`config.mk`:
```
export PLATFORM = ihp-sg13g2
export DESIGN_NAME = apple_eat_detector_flat
export DESIGN_NICKNAME = d
export VERILOG_FILES = /design/src/rtl/apple_eat_detector_if.sv /design/src/rtl/apple_eat_detector.sv /design/src/flat_wrapper.sv
export SDC_FILE = /design/constraint.sdc
export NUM_CORES = 1
export LEC_CHECK = 0
export BUFFER_PORTS_ARGS = -buffer_cell sg13g2_buf_2
export CAP_MARGIN = 20
export CORE_UTILIZATION = 30
export DETAILED_ROUTE_END_ITERATION = 8
export GPL_ROUTABILITY_DRIVEN = 0
export SYNTH_ARGS = -nofsm -noshare
export SYNTH_HDL_FRONTEND = slang
export SYNTH_SLANG_ARGS = --single-unit
```
`constraint.sdc`:
```
create_clock -name clock -period 1.55 [get_ports clock]
set_input_delay 0.2325 -clock clock [delete_from_list [all_inputs] [get_ports clock]]
set_output_delay 0.2325 -clock clock [all_outputs]
set_load 0.03 [all_outputs]
```
`src/rtl/apple_eat_detector_if.sv`:
```
// Apple-position bundle between snake control, apple generation and the eat detector.
// The detector connects through the slave modport; the producer side uses master.
interface apple_eat_detector_if #(
  parameter int unsigned SCORE_W = 8
);
  logic [1:0]         game_status;
  logic               move_tick;
  logic [5:0]         head_x, head_y;
  logic [5:0]         apple_x,  apple_y;
  logic [5:0]         apple2_x, apple2_y;
  logic [5:0]         apple3_x, apple3_y;
  logic [5:0]         apple4_x, apple4_y;
  logic [5:0]         apple5_x, apple5_y;
  logic               get_apple, get_apple2, get_apple3, get_apple4, get_apple5;
  logic               grow;
  logic [SCORE_W-1:0] score;

  modport master (
    output game_status, move_tick, head_x, head_y,
           apple_x, apple_y, apple2_x, apple2_y, apple3_x, apple3_y,
           apple4_x, apple4_y, apple5_x, apple5_y,
    input  get_apple, get_apple2, get_apple3, get_apple4, get_apple5, grow, score
  );

  modport slave (
    input  game_status, move_tick, head_x, head_y,
           apple_x, apple_y, apple2_x, apple2_y, apple3_x, apple3_y,
           apple4_x, apple4_y, apple5_x, apple5_y,
    output get_apple, get_apple2, get_apple3, get_apple4, get_apple5, grow, score
  );
endinterface

```
`src/rtl/apple_eat_detector.sv`:
```
// Detects the snake head landing on any of five apples, serialises relocate
// requests one at a time, and produces the grow pulse and saturating score.
module apple_eat_detector #(
  parameter int unsigned SCORE_W     = 8,
  parameter int unsigned ACK_TIMEOUT = 4
) (
  input  logic                 clock,
  input  logic                 reset_n,
  apple_eat_detector_if.slave  bus
);
  typedef enum logic [1:0] {IDLE, SCAN, REQ, WAIT} state_e;

  localparam logic [1:0]       ST_PLAYING = 2'b01;
  localparam logic [1:0]       ST_INIT    = 2'b11;
  localparam int unsigned      TW         = (ACK_TIMEOUT > 1) ? $clog2(ACK_TIMEOUT) : 1;
  localparam logic [TW-1:0]    TMR_LAST   = TW'(ACK_TIMEOUT - 1);

  state_e               state_q, state_d;
  logic [5:0]           hx_q, hx_d, hy_q, hy_d;
  logic [5:0]           sx_q, sx_d, sy_q, sy_d;
  logic                 flag_q, flag_d;
  logic [4:0]           pend_q, pend_d;
  logic [2:0]           k_q, k_d;
  logic [5:0]           ox_q, ox_d, oy_q, oy_d;
  logic [TW-1:0]        tmr_q, tmr_d;
  logic [SCORE_W-1:0]   score_q, score_d;
  logic [4:0]           ga_q, ga_d;
  logic                 grow_q, grow_d;

  logic [5:0]           ax [5];
  logic [5:0]           ay [5];
  logic [4:0]           hit;
  logic [4:0]           pend_src;
  logic [2:0]           sel;
  logic                 moved, issue, resume;

  assign ax[0] = bus.apple_x;   assign ay[0] = bus.apple_y;
  assign ax[1] = bus.apple2_x;  assign ay[1] = bus.apple2_y;
  assign ax[2] = bus.apple3_x;  assign ay[2] = bus.apple3_y;
  assign ax[3] = bus.apple4_x;  assign ay[3] = bus.apple4_y;
  assign ax[4] = bus.apple5_x;  assign ay[4] = bus.apple5_y;

  function automatic logic [2:0] lowest(input logic [4:0] v);
    logic found;
    lowest = 3'd0;
    found  = 1'b0;
    for (int unsigned i = 0; i < 5; i++) begin
      if (v[i] && !found) begin
        lowest = 3'(i);
        found  = 1'b1;
      end
    end
  endfunction

  always_comb begin
    for (int unsigned k = 0; k < 5; k++) begin
      hit[k] = (ax[k] == hx_q) && (ay[k] == hy_q);
    end
  end

  always_comb begin
    state_d  = state_q;
    hx_d     = hx_q;
    hy_d     = hy_q;
    sx_d     = sx_q;
    sy_d     = sy_q;
    flag_d   = flag_q;
    pend_d   = pend_q;
    k_d      = k_q;
    ox_d     = ox_q;
    oy_d     = oy_q;
    tmr_d    = tmr_q;
    score_d  = score_q;
    ga_d     = '0;
    grow_d   = 1'b0;
    issue    = 1'b0;
    resume   = 1'b0;
    pend_src = (state_q == SCAN) ? hit : pend_q;
    sel      = lowest(pend_src);
    moved    = (ax[k_q] != ox_q) || (ay[k_q] != oy_q);

    if (bus.game_status != ST_PLAYING) begin
      state_d = IDLE;
      pend_d  = '0;
      flag_d  = 1'b0;
      if (bus.game_status == ST_INIT) score_d = '0;
    end else begin
      if (state_q != IDLE && bus.move_tick) begin
        sx_d   = bus.head_x;
        sy_d   = bus.head_y;
        flag_d = 1'b1;
      end

      case (state_q)
        IDLE: begin
          if (bus.move_tick) begin
            hx_d    = bus.head_x;
            hy_d    = bus.head_y;
            state_d = SCAN;
          end
        end
        SCAN: begin
          if (hit != '0) issue = 1'b1;
          else           resume = 1'b1;
        end
        REQ: begin
          ox_d    = ax[k_q];
          oy_d    = ay[k_q];
          tmr_d   = '0;
          state_d = WAIT;
        end
        WAIT: begin
          if (moved || tmr_q == TMR_LAST) begin
            if (pend_q != '0) issue = 1'b1;
            else              resume = 1'b1;
          end else begin
            tmr_d = tmr_q + 1'b1;
          end
        end
        default: state_d = IDLE;
      endcase

      // The pulse is registered on entry to REQ so it is visible during REQ itself.
      if (issue) begin
        ga_d[sel] = 1'b1;
        grow_d    = 1'b1;
        k_d       = sel;
        pend_d    = pend_src & ~(5'd1 << sel);
        state_d   = REQ;
        if (score_q != '1) score_d = score_q + 1'b1;
      end

      // Leaving a scan/request with nothing left: a saved tick takes precedence,
      // a tick arriving right now is either rescanned directly or re-saved behind it.
      if (resume) begin
        if (flag_q) begin
          hx_d    = sx_q;
          hy_d    = sy_q;
          flag_d  = bus.move_tick;
          state_d = SCAN;
        end else if (bus.move_tick) begin
          hx_d    = bus.head_x;
          hy_d    = bus.head_y;
          flag_d  = 1'b0;
          state_d = SCAN;
        end else begin
          state_d = IDLE;
        end
      end
    end
  end

  always_ff @(posedge clock or negedge reset_n) begin
    if (!reset_n) begin
      state_q <= IDLE;
      hx_q    <= '0;
      hy_q    <= '0;
      sx_q    <= '0;
      sy_q    <= '0;
      flag_q  <= 1'b0;
      pend_q  <= '0;
      k_q     <= '0;
      ox_q    <= '0;
      oy_q    <= '0;
      tmr_q   <= '0;
      score_q <= '0;
      ga_q    <= '0;
      grow_q  <= 1'b0;
    end else begin
      state_q <= state_d;
      hx_q    <= hx_d;
      hy_q    <= hy_d;
      sx_q    <= sx_d;
      sy_q    <= sy_d;
      flag_q  <= flag_d;
      pend_q  <= pend_d;
      k_q     <= k_d;
      ox_q    <= ox_d;
      oy_q    <= oy_d;
      tmr_q   <= tmr_d;
      score_q <= score_d;
      ga_q    <= ga_d;
      grow_q  <= grow_d;
    end
  end

  assign bus.get_apple  = ga_q[0];
  assign bus.get_apple2 = ga_q[1];
  assign bus.get_apple3 = ga_q[2];
  assign bus.get_apple4 = ga_q[3];
  assign bus.get_apple5 = ga_q[4];
  assign bus.grow       = grow_q;
  assign bus.score      = score_q;
endmodule

```
`src/flat_wrapper.sv`:
```
// flat-port wrapper written by rule: the top's interface ports become plain ports
module apple_eat_detector_flat 
#(
  parameter int unsigned SCORE_W     = 8,
  parameter int unsigned ACK_TIMEOUT = 4
)
  (clock, reset_n, bus_game_status, bus_move_tick, bus_head_x, bus_head_y, bus_apple_x, bus_apple_y, bus_apple2_x, bus_apple2_y, bus_apple3_x, bus_apple3_y, bus_apple4_x, bus_apple4_y, bus_apple5_x, bus_apple5_y, bus_get_apple, bus_get_apple2, bus_get_apple3, bus_get_apple4, bus_get_apple5, bus_grow, bus_score);
  apple_eat_detector_if #(.SCORE_W(SCORE_W)) bus_i ();
  input  logic clock;
  input  logic reset_n;
  input wire logic [$bits(bus_i.game_status)-1:0] bus_game_status;
  input wire logic [$bits(bus_i.move_tick)-1:0] bus_move_tick;
  input wire logic [$bits(bus_i.head_x)-1:0] bus_head_x;
  input wire logic [$bits(bus_i.head_y)-1:0] bus_head_y;
  input wire logic [$bits(bus_i.apple_x)-1:0] bus_apple_x;
  input wire logic [$bits(bus_i.apple_y)-1:0] bus_apple_y;
  input wire logic [$bits(bus_i.apple2_x)-1:0] bus_apple2_x;
  input wire logic [$bits(bus_i.apple2_y)-1:0] bus_apple2_y;
  input wire logic [$bits(bus_i.apple3_x)-1:0] bus_apple3_x;
  input wire logic [$bits(bus_i.apple3_y)-1:0] bus_apple3_y;
  input wire logic [$bits(bus_i.apple4_x)-1:0] bus_apple4_x;
  input wire logic [$bits(bus_i.apple4_y)-1:0] bus_apple4_y;
  input wire logic [$bits(bus_i.apple5_x)-1:0] bus_apple5_x;
  input wire logic [$bits(bus_i.apple5_y)-1:0] bus_apple5_y;
  output wire logic [$bits(bus_i.get_apple)-1:0] bus_get_apple;
  output wire logic [$bits(bus_i.get_apple2)-1:0] bus_get_apple2;
  output wire logic [$bits(bus_i.get_apple3)-1:0] bus_get_apple3;
  output wire logic [$bits(bus_i.get_apple4)-1:0] bus_get_apple4;
  output wire logic [$bits(bus_i.get_apple5)-1:0] bus_get_apple5;
  output wire logic [$bits(bus_i.grow)-1:0] bus_grow;
  output wire logic [$bits(bus_i.score)-1:0] bus_score;
  assign bus_i.game_status = bus_game_status;
  assign bus_i.move_tick = bus_move_tick;
  assign bus_i.head_x = bus_head_x;
  assign bus_i.head_y = bus_head_y;
  assign bus_i.apple_x = bus_apple_x;
  assign bus_i.apple_y = bus_apple_y;
  assign bus_i.apple2_x = bus_apple2_x;
  assign bus_i.apple2_y = bus_apple2_y;
  assign bus_i.apple3_x = bus_apple3_x;
  assign bus_i.apple3_y = bus_apple3_y;
  assign bus_i.apple4_x = bus_apple4_x;
  assign bus_i.apple4_y = bus_apple4_y;
  assign bus_i.apple5_x = bus_apple5_x;
  assign bus_i.apple5_y = bus_apple5_y;
  assign bus_get_apple = bus_i.get_apple;
  assign bus_get_apple2 = bus_i.get_apple2;
  assign bus_get_apple3 = bus_i.get_apple3;
  assign bus_get_apple4 = bus_i.get_apple4;
  assign bus_get_apple5 = bus_i.get_apple5;
  assign bus_grow = bus_i.grow;
  assign bus_score = bus_i.score;
  apple_eat_detector #(.SCORE_W(SCORE_W), .ACK_TIMEOUT(ACK_TIMEOUT)) u_core (.clock(clock), .reset_n(reset_n), .bus(bus_i));
endmodule
```
== Word-level counts from Yosys, hierarchy flattened ==
Index checks and enable logic that the tools add are counted.

* Add/sub/neg operators: 2
* $lt $le $gt $ge: 3
* Equal/unequal tests: 22
* Shift-type cells: 1
* Mux-type cells: 61
* Bitwise logic cells: 4
* Reduce and logical (&&, ||, !) cells: 31

{| class="wikitable"
|+ Operator list
! operator !! count
|-
| $mux W6 || 14
|-
| $eq A6 B6 Y1 || 10
|-
| $bmux W6 S3 || 2
|-
| $mux W8 || 4
|-
| $mux W5 || 5
|-
| $mux W1 || 22
|-
| $reduce_bool A5 Y1 || 3
|-
| $mux W2 || 6
|-
| $ne A6 B6 Y1 || 2
|-
| $logic_and A1 B1 Y1 || 11
|-
| $mux W3 || 3
|-
| $add A8 B1 Y8 const B || 1
|-
| $eq A2 B2 Y1 const B || 4
|-
| $ne A8 B8 Y1 const B || 1
|-
| $pmux W2 S2 || 2
|-
| $reduce_and A2 Y1 || 4
|-
| $reduce_bool A2 Y1 || 4
|-
| $reduce_and A3 Y1 || 2
|-
| $and A5 B5 Y5 || 1
|-
| $ne A5 B2 Y1 const B || 1
|-
| $not A5 Y5 || 1
|-
| $shl A1 B3 Y5 const A || 1
|-
| $ge A4 B4 Y1 const B || 1
|-
| $logic_not A1 Y1 || 4
|-
| other kinds (12) || 15
|}

* Flip-flop bits (word level): 63
* Output and inout port bits: 14

== Logic depth before layout (Yosys ltp) ==
Gate-level depths: netlist of the first run.

* Word-level depth: 22
* Gate-level depth with buffers: 13
* Gate-level depth less buffers: 9

== Worst setup path after synthesis of the first run ==
No wires, ideal clock.

* Kind: reg-to-reg
* From: register u_core.k_q[2]
* To: register u_core.score_q[6], in the netlist u_core.bus.score[6]
* Library setup time: 138 ps
* Arrival: 1563 ps
* Slack: -151 ps
* Stages on the path, launching flop included: 13
* Path buffers: 3
* Clock period less this slack: 1701 ps
* Cell sequence: dfrbpq_1 > buf_16 > buf_16 > mux2_1 > nand3_1 > and4_1 > and4_1 > nand4_1 > nor2_2 > o21ai_1 > buf_4 > and4_1 > a221oi_1

* Word-level cells in the longest chain between the ends: 12
* Elaborated cells on any way between the ends: 16

{| class="wikitable"
|+ Ends and longest elaborated chain
! element !! line !! source
|-
| start: declaration || apple_eat_detector.sv:23 || <nowiki>logic [2:0] k_q, k_d;</nowiki>
|-
| start signal: assignment || apple_eat_detector.sv:177 || <nowiki>k_q <= k_d;</nowiki>
|-
| $not A3 Y4 (not written as such) (*) || apple_eat_detector.sv:80 || <nowiki>moved = (ax[k_q] != ox_q) || (ay[k_q] != oy_q);</nowiki>
|-
| $bmux W6 S3 || apple_eat_detector.sv:80 ||
|-
| $mux W6 (not written as such) (2 in series) || apple_eat_detector.sv:80 ||
|-
| $ne A6 B6 Y1 || apple_eat_detector.sv:80 ||
|-
| $logic_or A1 B1 Y1 (*) || apple_eat_detector.sv:80 ||
|-
| $logic_or A1 B1 Y1 (*) || apple_eat_detector.sv:113 || <nowiki>if (moved || tmr_q == TMR_LAST) begin</nowiki>
|-
| $mux W1 (*) || apple_eat_detector.sv:113 ||
|-
| $pmux W1 S2 (*) || apple_eat_detector.sv:94 || <nowiki>case (state_q)</nowiki>
|-
| $mux W1 (*) || apple_eat_detector.sv:82 || <nowiki>if (bus.game_status != ST_PLAYING) begin</nowiki>
|-
| $reduce_bool A2 Y1 (no source line) (*) || -- ||
|-
| $reduce_and A3 Y1 (no source line) (*) || -- ||
|-
| end signal: assignment || apple_eat_detector.sv:181 || <nowiki>score_q <= score_d;</nowiki>
|-
| end: declaration || apple_eat_detector.sv:26 || <nowiki>logic [SCORE_W-1:0] score_q, score_d;</nowiki>
|}

Mark *: on every way between the ends. The rest lies on a longest branch, timed or not. The select of a mux whose other input is x is not followed.
A chain may end at the register's enable or synchronous reset.

== Worst setup path in the final report of the first run ==
* From: register u_core.k_q[0]
* To: register u_core.score_q[6], in the netlist u_core.bus.score[6]

Same word-level chain as after synthesis.

==> results of run 1 <==
==> logic make-up (layout without fill, tap and decap cells) <==
| logic type | Yosys count | count (layout) | share of synthesized area (%) |
|---|---|---|---|
| xor gates and xnor gates | 64 | 64 | 10.79 |
| buffers and inverters | 64 | 370 | 6.763 |
| and+or+nand+nor | 208 | 208 | 22.54 |
| DFF | 62 | 62 | 35.27 |
| AOI/OAI and AO/OA | 85 | 85 | 10.48 |
| muxes | 65 | 65 | 14.16 |
==> worst min path at each step <==
stage | slack (ns) | end | cells past startpoint | start
after floorplan | 0.27 | u_core.tmr_q[1]$_DFFE_PN0P_ | 2 | u_core.tmr_q[1]$_DFFE_PN0P_
after global placement | 0.28 | u_core.tmr_q[1]$_DFFE_PN0P_ | 2 | u_core.tmr_q[1]$_DFFE_PN0P_
after detailed placement | 0.28 | u_core.tmr_q[1]$_DFFE_PN0P_ | 2 | u_core.tmr_q[1]$_DFFE_PN0P_
after CTS | 0.12 | u_core.sx_q[2]$_DFFE_PN0P_ | 2 | bus_head_x[2]
after global routing | 0.12 | u_core.sx_q[2]$_DFFE_PN0P_ | 2 | bus_head_x[2]
final | 0.14 | u_core.sx_q[2]$_DFFE_PN0P_ | 2 | bus_head_x[2]
==> state kept, by name (all words and copies together) (netlist names), 5 cells and up <==
register / flops
u_core.oy_q: 6
u_core.bus.score: 8
u_core.ox_q: 6
u_core.sx_q: 6
u_core.hx_q: 6
u_core.ga_q: 5
u_core.sy_q: 6
u_core.hy_q: 6
==> cell type report <==
| type | count | area, sq um | share of cell area (%) |
|---|---|---|---|
| multi-input cells | 422 | 5075 | 42.36 |
| flip-flops and latches | 62 | 3043 | 25.40 |
| repair buffers | 317 | 2889 | 24.11 |
| clock buffers | 30 | 843.7 | 7.042 |
| inverters | 21 | 119.8 | 0.9995 |
| clock inverters | 2 | 10.89 | 0.09087 |
==> layer usage <==
metal	up-vias	track usage (%)	wire (um)
Metal1	2596	-	-
Metal2	2195	18.05	11790
Metal3	108	12.63	10620
Metal4	2	0.07459	659
Metal5	-	0	32
==> power groups by stage <==
stage | Sequential, mW | Combinational, mW | Clock [mW]
3_3_place_gp | 2.42 | 0.753 | 0
2_1_floorplan | 2.36 | 0.447 | 0
5_1_grt | 2.41 | 0.862 | 2.36
3_5_place_dp | 2.42 | 0.763 | 0
4_1_cts | 2.40 | 0.782 | 2.29
6_report | 2.40 | 0.791 | 2.26
==> Yosys cell counts (11+ instances only) <==
cell      count
a21oi_1      26
and2_1       11
nand3_1      23
buf_1        26
nand4_1      12
and3_1       13
nand2_1      52
nand2b_1     14
inv_1        21
xor2_1       49
nor2_1       26
a221oi_1     13
dfrbpq_1     62
nor4_1       16
o21ai_1      17
mux2_1       63
a22oi_1      24
xnor2_1      15
==> metrics by stage <==
stage / utilization [%] / setup TNS (ns) / area (sq um) / cells / total power [mW]
CTS: 42.23 / -9.765 / 11870 / 848 / 5.472
detailed placement: 38.24 / -11.98 / 10740 / 801 / 3.183
finish: 42.63 / -11.38 / 11980 / 854 / 5.450
global placement: 38.24 / -11.89 / 10740 / 801 / 3.169
floorplan: - / -0.8864 / 8664 / 548 / 2.809
global route: 42.63 / -15.58 / 11980 / 854 / 5.632
==> repair_timing <==
action | CTS | global route
resized for setup | 27 | 13
setup endpoints to repair | 38 | 38
setup buffers | 17 | 6
pin swaps | 26 | 23
hold endpoints to repair | 0 | 0
==> flow_metrics.py, run 1 <==
metrics = {
    "setup_path": {
        "cp_num_buf_inv": 3,
        "start_kind": "flip-flop",
        "crit_type": "reg -> reg",
        "cpMaxStageDelayCell": "dfrbpq_2",
        "ff2ff_path_depth": 12,
        "crit_path_end": "u_core.bus.score[6]$_DFFE_PN0P_",
        "max_stage_delay_ns": 0.22,
        "rrSetupSlack_ns": -0.36,
        "r2r-end": "u_core.bus.score[6]$_DFFE_PN0P_",
        "crit_cells": 12,
        "r2r-start": "u_core.k_q[0]$_DFFE_PN0P_",
        "arrival_ns": 2.07,
        "end_kind": "flip-flop",
        "path_max_fanout": 6,
        "worstPathCellList": "buf_8 -> buf_8 -> and2_1 -> o21ai_1 -> and4_1 -> nor4_2 -> nand4_1 -> nor2_2 -> o21ai_1 -> buf_2 -> and4_1 -> a221oi_1",
        "startpoint": "u_core.k_q[0]$_DFFE_PN0P_",
        "crit_family": "simple AND/OR/NAND/NOR gates",
        "cp.required_ns": 1.71,
    },
    "run": {
        "drv_cap": 0,
    },
    "power": {
        "comb_power_share_pct": 14.5,
        "leakage_nw": 1084,
        "switchingPower_mw": 1.072,
        "peakVddDrop_v": 0.01193,
        "pwr-share-clk_pct": 41.4,
        "pwr-share-seq_pct": 44.1,
        "power.density_nw_per_um2": 454.9,
        "p_int_mw": 4.378,
        "sw_frac_of_total_pct": 19.66,
    },
    "logic_synthesis": {
        "seq_area_frac_synth_pct": 35.27,
        "syn_area_per_cell_sq_um": 15.72,
        "synth.distinct_cells": 31,
        "ys_seq_elements": 62,
        "synth_area_leaders": "dfrbpq_1 (35%), mux2_1 (13%), xor2_1 (8.3%), nand2_1 (4.4%), a22oi_1 (3.0%)",
        "synth_area_sq_um": 8613,
        "yosysTopAreaCell": "dfrbpq_1",
        "synth_top_cell_area_share_pct": 35.27,
        "netlist_instances": 548,
        "synthFlopType": "dfrbpq_1",
        "synthesis.nets": 625,
        "yosys_warnings": 1,
    },
    "sta": {
        "clock_skew_ns": 0.005708,
        "post-route-min-period_ns": 1.913,
        "period_share_pct": 123.4,
        "slew_violations": 0,
        "fin_ws_ns": -0.3633,
        "relSlewSlack_pct": 89.55,
        "drv_fanout": 1,
        "hold_violations": 0,
        "setup_violations": 38,
        "tightest_slew_ns": 0.2619,
        "rsz0062_at_grt": "yes",
        "hold_slack_ns": 0.1353,
        "fmax_ghz": 0.5227,
    },
    "finish": {
        "most-common-layout-cells": "buf_1 (181), buf_2 (123), mux2_1 (63), dfrbpq_1 (59), nand2_1 (52)",
        "area_growth_pct": 39.10,
        "final_layout_size_suffix_gt1_share_pct": 22.01,
        "diodes": 0,
        "final_common_cell": "buf_1",
        "finalNetCount": 918,
        "fillers": 1756,
    },
    "routing": {
        "first_pass_iters": 4,
        "routed_via_density": 5.739,
        "antenna_left": 0,
        "routed_wl_um": 23100,
        "drtIter0Drc": 313,
        "num_vias": 4901,
        "wl_per_cell_um": 27.05,
        "drc": 0,
    },
    "placement": {
        "dp.final_hpwl_um": 19110,
        "place_ws_ns": -0.3787,
        "port_buffers": 90,
    },
    "clocking": {
        "cts_tree": "done",
        "worstSkewPairLatency_ns": 0.30,
        "cts_root_buf": "buf_8",
        "path_clk_slew_ns": 0.03,
        "cts_max_level": 4,
        "clk_path_buf_depth": 2,
        "clkSinkCount": 62,
        "cts_buffers": 17,
        "holdBufCountCts": 0,
    },
    "grt": {
        "groute.usage.overall_pct": 7.551,
        "antenna_found_initial": 0,
        "grt_pass1_wl_um": 35450,
        "grt_pass1_vias": 5138,
        "grt.overflow.total": 0,
        "grt_max_degree": 17,
    },
    "floorplanning": {
        "dieArea_sq_um": 41800,
        "nWellTaps": 0,
        "start_util_pct": 30.65,
        "core_sq_um": 28100,
        "row_count": 44,
        "num_io_pins": 91,
        "die_width_um": 204.4,
        "die_h_um": 204.4,
    },
    "outcome": {
        "violations": "fanout limit, setup timing",
        "status": "complete, but fails checks",
    },
    "min_path": {
        "hold_path_class": "in -> reg",
    },
}
No activity file was read; power rests on OpenSTA's default activity.
==> run 2: changes to the inputs <==
clock period = 2.3 ns   (was 1.55 ns; I/O delays follow)
==> flow_metrics.py, run 2 (synthesized netlist as in run 1, its figures left out) <==
metrics = {
    "clocking": {
        "holdBufCountCts": 0,
        "cts_buffers": 17,
        "path_clk_slew_ns": 0.03,
        "clkSinkCount": 62,
        "cts_max_level": 4,
        "cts_root_buf": "buf_8",
        "worstSkewPairLatency_ns": 0.30,
        "cts_tree": "done",
        "clk_path_buf_depth": 2,
    },
    "outcome": {
        "violations": "fanout limit",
        "status": "complete, but fails checks",
    },
    "power": {
        "pwr-share-clk_pct": 41.1,
        "finalPower_mw": 3.476,
        "p_int_mw": 2.814,
        "sw_frac_of_total_pct": 19.00,
        "power.density_nw_per_um2": 340.6,
        "peakVddDrop_v": 0.003261,
        "leakage_nw": 1176,
        "switchingPower_mw": 0.6605,
        "comb_power_share_pct": 11.7,
        "pwr-share-seq_pct": 47.2,
    },
    "floorplanning": {
        "dieArea_sq_um": 41800,
        "num_io_pins": 91,
        "core_sq_um": 28100,
        "row_count": 44,
        "nWellTaps": 0,
        "die_h_um": 204.4,
        "die_width_um": 204.4,
        "start_util_pct": 30.65,
    },
    "setup_path": {
        "max_stage_delay_ns": 0.26,
        "path_max_fanout": 8,
        "cp_num_buf_inv": 4,
        "cpMaxStageDelayCell": "dfrbpq_1",
        "crit_type": "reg -> reg",
        "r2r-end": "u_core.bus.score[0]$_DFFE_PN0P_",
        "arrival_ns": 2.35,
        "rrSetupSlack_ns": 0.13,
        "crit_cells": 13,
        "end_kind": "flip-flop",
        "crit_family": "simple AND/OR/NAND/NOR gates",
        "start_kind": "flip-flop",
        "r2r-start": "u_core.k_q[2]$_DFFE_PN0P_",
        "ff2ff_path_depth": 13,
        "worstPathCellList": "buf_8 -> buf_1 -> nand2b_1 -> nor2_1 -> a221oi_1 -> and4_1 -> nand4_1 -> nor2_2 -> buf_1 -> o21ai_1 -> buf_8 -> mux2_1 -> a21o_1",
        "cp.required_ns": 2.48,
    },
    "routing": {
        "wl_per_cell_um": 31.96,
        "first_pass_iters": 6,
        "num_vias": 4458,
        "drc": 0,
        "antenna_left": 0,
        "drtIter0Drc": 288,
        "routed_wl_um": 21320,
        "routed_via_density": 6.684,
    },
    "sta": {
        "tightest_slew_ns": 0.4359,
        "fmax_ghz": 0.4611,
        "period_share_pct": 94.30,
        "tns_ns": 0,
        "clock_skew_ns": 0.01009,
        "hold_violations": 0,
        "relSlewSlack_pct": 82.62,
        "setup_violations": 0,
        "rsz0062_at_grt": "yes",
        "hold_slack_ns": 0.2516,
        "drv_fanout": 1,
        "slew_violations": 0,
        "post-route-min-period_ns": 2.169,
    },
    "finish": {
        "most-common-layout-cells": "buf_2 (98), mux2_1 (63), dfrbpq_1 (62), nand2_1 (52), xor2_1 (49)",
        "largest_reg_flops": 8,
        "design_area_sq_um": 10210,
        "area_growth_pct": 18.50,
        "final_layout_size_suffix_gt1_share_pct": 19.19,
        "final_common_cell": "buf_2",
        "diodes": 0,
        "finalNetCount": 744,
    },
    "grt": {
        "grt_pass1_vias": 4490,
        "grt.overflow.total": 0,
        "groute.usage.overall_pct": 6.847,
        "grt_max_degree": 17,
        "grt_pass1_wl_um": 32080,
        "antenna_found_initial": 0,
    },
    "min_path": {
        "hold_path_class": "in -> reg",
        "whs_endpoint": "u_core.sx_q[5]$_DFFE_PN0P_",
        "hold_path_depth": 2,
        "min-delay-start": "bus_head_x[5]",
    },
    "placement": {
        "port_buffers": 90,
        "dp.final_hpwl_um": 17360,
        "dpl_cell_area_sq_um": 9317,
    },
    "run": {
        "drv_cap": 0,
    },
}
## run 2: layout make-up
cell class	instances	area [sq um]
clock inverters	2	10.89
clock buffers	17	749.3
fillers	1815	17900
multi-input cells	422	4999
flip-flops and latches	62	3037
inverters	21	116.1
repair buffers	143	1294
## run 2: per-stage QoR
step	instances	setup WS, ns	util [%]
6_report	667	0.1312	36.32
5_1_grt	667	-0.03838	36.32
4_1_cts	655	0.02657	35.86
3_5_place_dp	636	0.04144	33.15
3_3_place_gp	636	0.07897	33.15
2_1_floorplan	548	0.5987	-
## run 2: routing by layer
metal   global-route usage (%)  wire length, um  up-vias
Metal1                       -                -     2233
Metal2                   16.46            10570     2078
Metal3                   11.16             9696      147
Metal4                  0.3516             1052        0
Metal5                       0                0        -
## run 2: worst max path at each step
| stage | startpoint | endpoint | slack, ns |
|---|---|---|---|
| global route | u_core.k_q[2]$_DFFE_PN0P_ | u_core.bus.score[0]$_DFFE_PN0P_ | -0.04 |
| CTS | u_core.k_q[0]$_DFFE_PN0P_ | u_core.bus.score[5]$_DFFE_PN0P_ | 0.03 |
| floorplan | u_core.k_q[2]$_DFFE_PN0P_ | u_core.bus.score[6]$_DFFE_PN0P_ | 0.60 |
| global placement | u_core.k_q[0]$_DFFE_PN0P_ | u_core.hx_q[2]$_DFFE_PN0P_ | 0.08 |
| detailed placement | u_core.k_q[0]$_DFFE_PN0P_ | u_core.bus.score[5]$_DFFE_PN0P_ | 0.04 |
| finish | u_core.k_q[2]$_DFFE_PN0P_ | u_core.bus.score[0]$_DFFE_PN0P_ | 0.13 |
## run 2: timing repair
action                                 in CTS  in global routing
gates resized for setup                     0                  7
endpoints found under the hold margin       0                  0
setup buffers                               0                 12
setup endpoints to repair                   0                 34
## run 2: power by group through the flow
| stage | clock network [mW] | logic (mW) | registers (mW) |
|---|---|---|---|
| 5_1_grt | 1.50 | 0.446 | 1.65 |
| 3_3_place_gp | 0 | 0.394 | 1.65 |
| 6_report | 1.43 | 0.407 | 1.64 |
| 3_5_place_dp | 0 | 0.397 | 1.66 |
| 2_1_floorplan | 0 | 0.299 | 1.59 |
| 4_1_cts | 1.45 | 0.400 | 1.64 |
==> run 3: changes to the inputs <==
BUFFER_PORTS_ARGS = not set   (was -buffer_cell sg13g2_buf_2)
CORE_MARGIN = 20   (was not set)
DONT_BUFFER_PORTS = 1   (was not set)
==> flow_metrics.py, run 3 (synthesized netlist as in run 1, its figures left out) <==
metrics = {
    "grt": {
        "grt_pass1_vias": 3990,
        "grt_max_degree": 63,
        "antenna_found_initial": 0,
        "grt_pass1_wl_um": 30960,
        "groute.usage.overall_pct": 6.381,
        "grt.overflow.total": 0,
    },
    "setup_path": {
        "cp.required_ns": 2.45,
        "ff2ff_path_depth": 12,
        "path_max_fanout": 7,
        "cpMaxStageDelayCell": "dfrbpq_1",
        "startpoint": "u_core.k_q[2]$_DFFE_PN0P_",
        "r2r-start": "u_core.k_q[2]$_DFFE_PN0P_",
        "cp_common_cell": "and4_1",
        "max_stage_delay_ns": 0.30,
        "end_kind": "flip-flop",
        "rrSetupSlack_ns": 0.16,
        "start_kind": "flip-flop",
        "arrival_ns": 2.29,
        "crit_type": "reg -> reg",
        "worstPathCellList": "buf_1 -> mux2_1 -> nand3b_1 -> and4_1 -> and4_1 -> nand4_1 -> buf_2 -> nor2_2 -> o21ai_1 -> buf_1 -> and4_1 -> a221oi_1",
    },
    "routing": {
        "wl_per_cell_um": 37.90,
        "drc": 0,
        "num_vias": 4099,
        "antenna_left": 0,
        "drtIter0Drc": 289,
        "first_pass_iters": 5,
        "routed_wl_um": 21260,
        "routed_via_density": 7.307,
    },
    "clocking": {
        "clkSinkCount": 62,
        "cts_buffers": 17,
        "path_clk_slew_ns": 0.03,
        "clk_path_buf_depth": 2,
        "worstSkewPairLatency_ns": 0.29,
        "holdBufCountCts": 0,
        "cts_max_level": 4,
        "cts_tree": "done",
        "cts_root_buf": "buf_8",
    },
    "floorplanning": {
        "dieArea_sq_um": 43870,
        "num_io_pins": 91,
        "die_width_um": 209.4,
        "core_sq_um": 28100,
        "nWellTaps": 0,
        "row_count": 44,
        "start_util_pct": 30.65,
        "die_h_um": 209.4,
    },
    "power": {
        "leakage_nw": 1226,
        "sw_frac_of_total_pct": 18.16,
        "pwr-share-clk_pct": 42.4,
        "switchingPower_mw": 0.6164,
        "finalPower_mw": 3.394,
        "comb_power_share_pct": 9.0,
        "p_int_mw": 2.776,
        "pwr-share-seq_pct": 48.6,
        "power.density_nw_per_um2": 367.0,
        "peakVddDrop_v": 0.006989,
    },
    "sta": {
        "drv_fanout": 1,
        "tns_ns": 0,
        "relSlewSlack_pct": 84.87,
        "period_share_pct": 93.02,
        "fmax_ghz": 0.4674,
        "setup_violations": 0,
        "tightest_slew_ns": 0.3793,
        "clock_skew_ns": 0.007166,
        "fin_ws_ns": 0.1604,
        "hold_slack_ns": 0.1376,
        "hold_violations": 0,
        "post-route-min-period_ns": 2.140,
        "slew_violations": 0,
    },
    "finish": {
        "final_layout_size_suffix_gt1_share_pct": 6.239,
        "final_common_cell": "mux2_1",
        "area_growth_pct": 7.373,
        "fillers": 1835,
        "most-common-layout-cells": "mux2_1 (63), dfrbpq_1 (62), nand2_1 (51), xor2_1 (49)",
        "largest_reg_flops": 8,
        "design_area_sq_um": 9248,
        "finalNetCount": 638,
        "diodes": 0,
    },
    "placement": {
        "port_buffers": 0,
        "place_ws_ns": 0.1299,
        "dp.final_hpwl_um": 17070,
        "dpl_cell_area_sq_um": 8441,
    },
    "min_path": {
        "hold_path_class": "in -> reg",
        "hold_path_depth": 1,
        "min-delay-start": "bus_game_status[0]",
    },
    "outcome": {
        "status": "complete, but fails checks",
        "violations": "fanout limit",
    },
    "run": {
        "drv_cap": 0,
    },
}
-- run 3: cell count changes in the layout (fill, tap and decap cells not counted), sizes merged --
cell / change
buf: -106
-- run 3: repair_timing --
action	4_1_cts	5_1_grt
gates resized for setup	0	3
setup buffers	0	5
endpoints found under the setup margin	0	11
-- run 3: layout make-up --
cell class	count	area, sq um	share of cell area, %
multi-input combinational	422	5000	54.07
clock inverter	2	10.89	0.1177
inverter	21	114.3	1.236
sequential	62	3037	32.84
clock buffer	17	749.3	8.103
timing repair buffer	37	335.7	3.630
-- run 3: power groups by stage --
| stage | Clock (mW) | Sequential, mW | Combinational [mW] |
|---|---|---|---|
| 3_3_place_gp | 0 | 1.66 | 0.296 |
| 3_5_place_dp | 0 | 1.66 | 0.300 |
| 4_1_cts | 1.46 | 1.65 | 0.302 |
| 5_1_grt | 1.50 | 1.66 | 0.333 |
| 2_1_floorplan | 0 | 1.59 | 0.299 |
| 6_report | 1.44 | 1.65 | 0.306 |
-- run 3: critical path: cells and delay by family, from the launching register on --
family          cells  cell delay [ns]
buf+inv             3             0.47
simple gates        6             0.74
compound gates      2             0.26
mux                 1             0.22
flops               1             0.30
-- run 3: metal layers --
layer | vias up | GRT usage (%) | wire length [um] | part of all wire [%]
Metal1 | 2019 | - | - | -
Metal2 | 1935 | 14.93 | 10340 | 49
Metal3 | 140 | 10.82 | 9965 | 47
Metal4 | 5 | 0.2311 | 919 | 4.3
Metal5 | - | 0 | 41 | 0.19
-- run 3: through the flow --
step | instances | utilization, %
floorplan | 548 | -
global placement | 537 | 30.04
detailed placement | 537 | 30.04
CTS | 556 | 32.74
global route | 561 | 32.91
finish | 561 | 32.91
-- run 3: path summary, 6_finish.rpt --
path,endpoint
max reg2reg,u_core.bus.score[6]$_DFFE_PN0P_
max,u_core.bus.score[6]$_DFFE_PN0P_
min,u_core.bus.score[7]$_DFFE_PN0P_
min reg2reg,u_core.tmr_q[1]$_DFFE_PN0P_
min in group asynchronous,u_core.bus.score[3]$_DFFE_PN0P_
max in group asynchronous,u_core.hx_q[0]$_DFFE_PN0P_
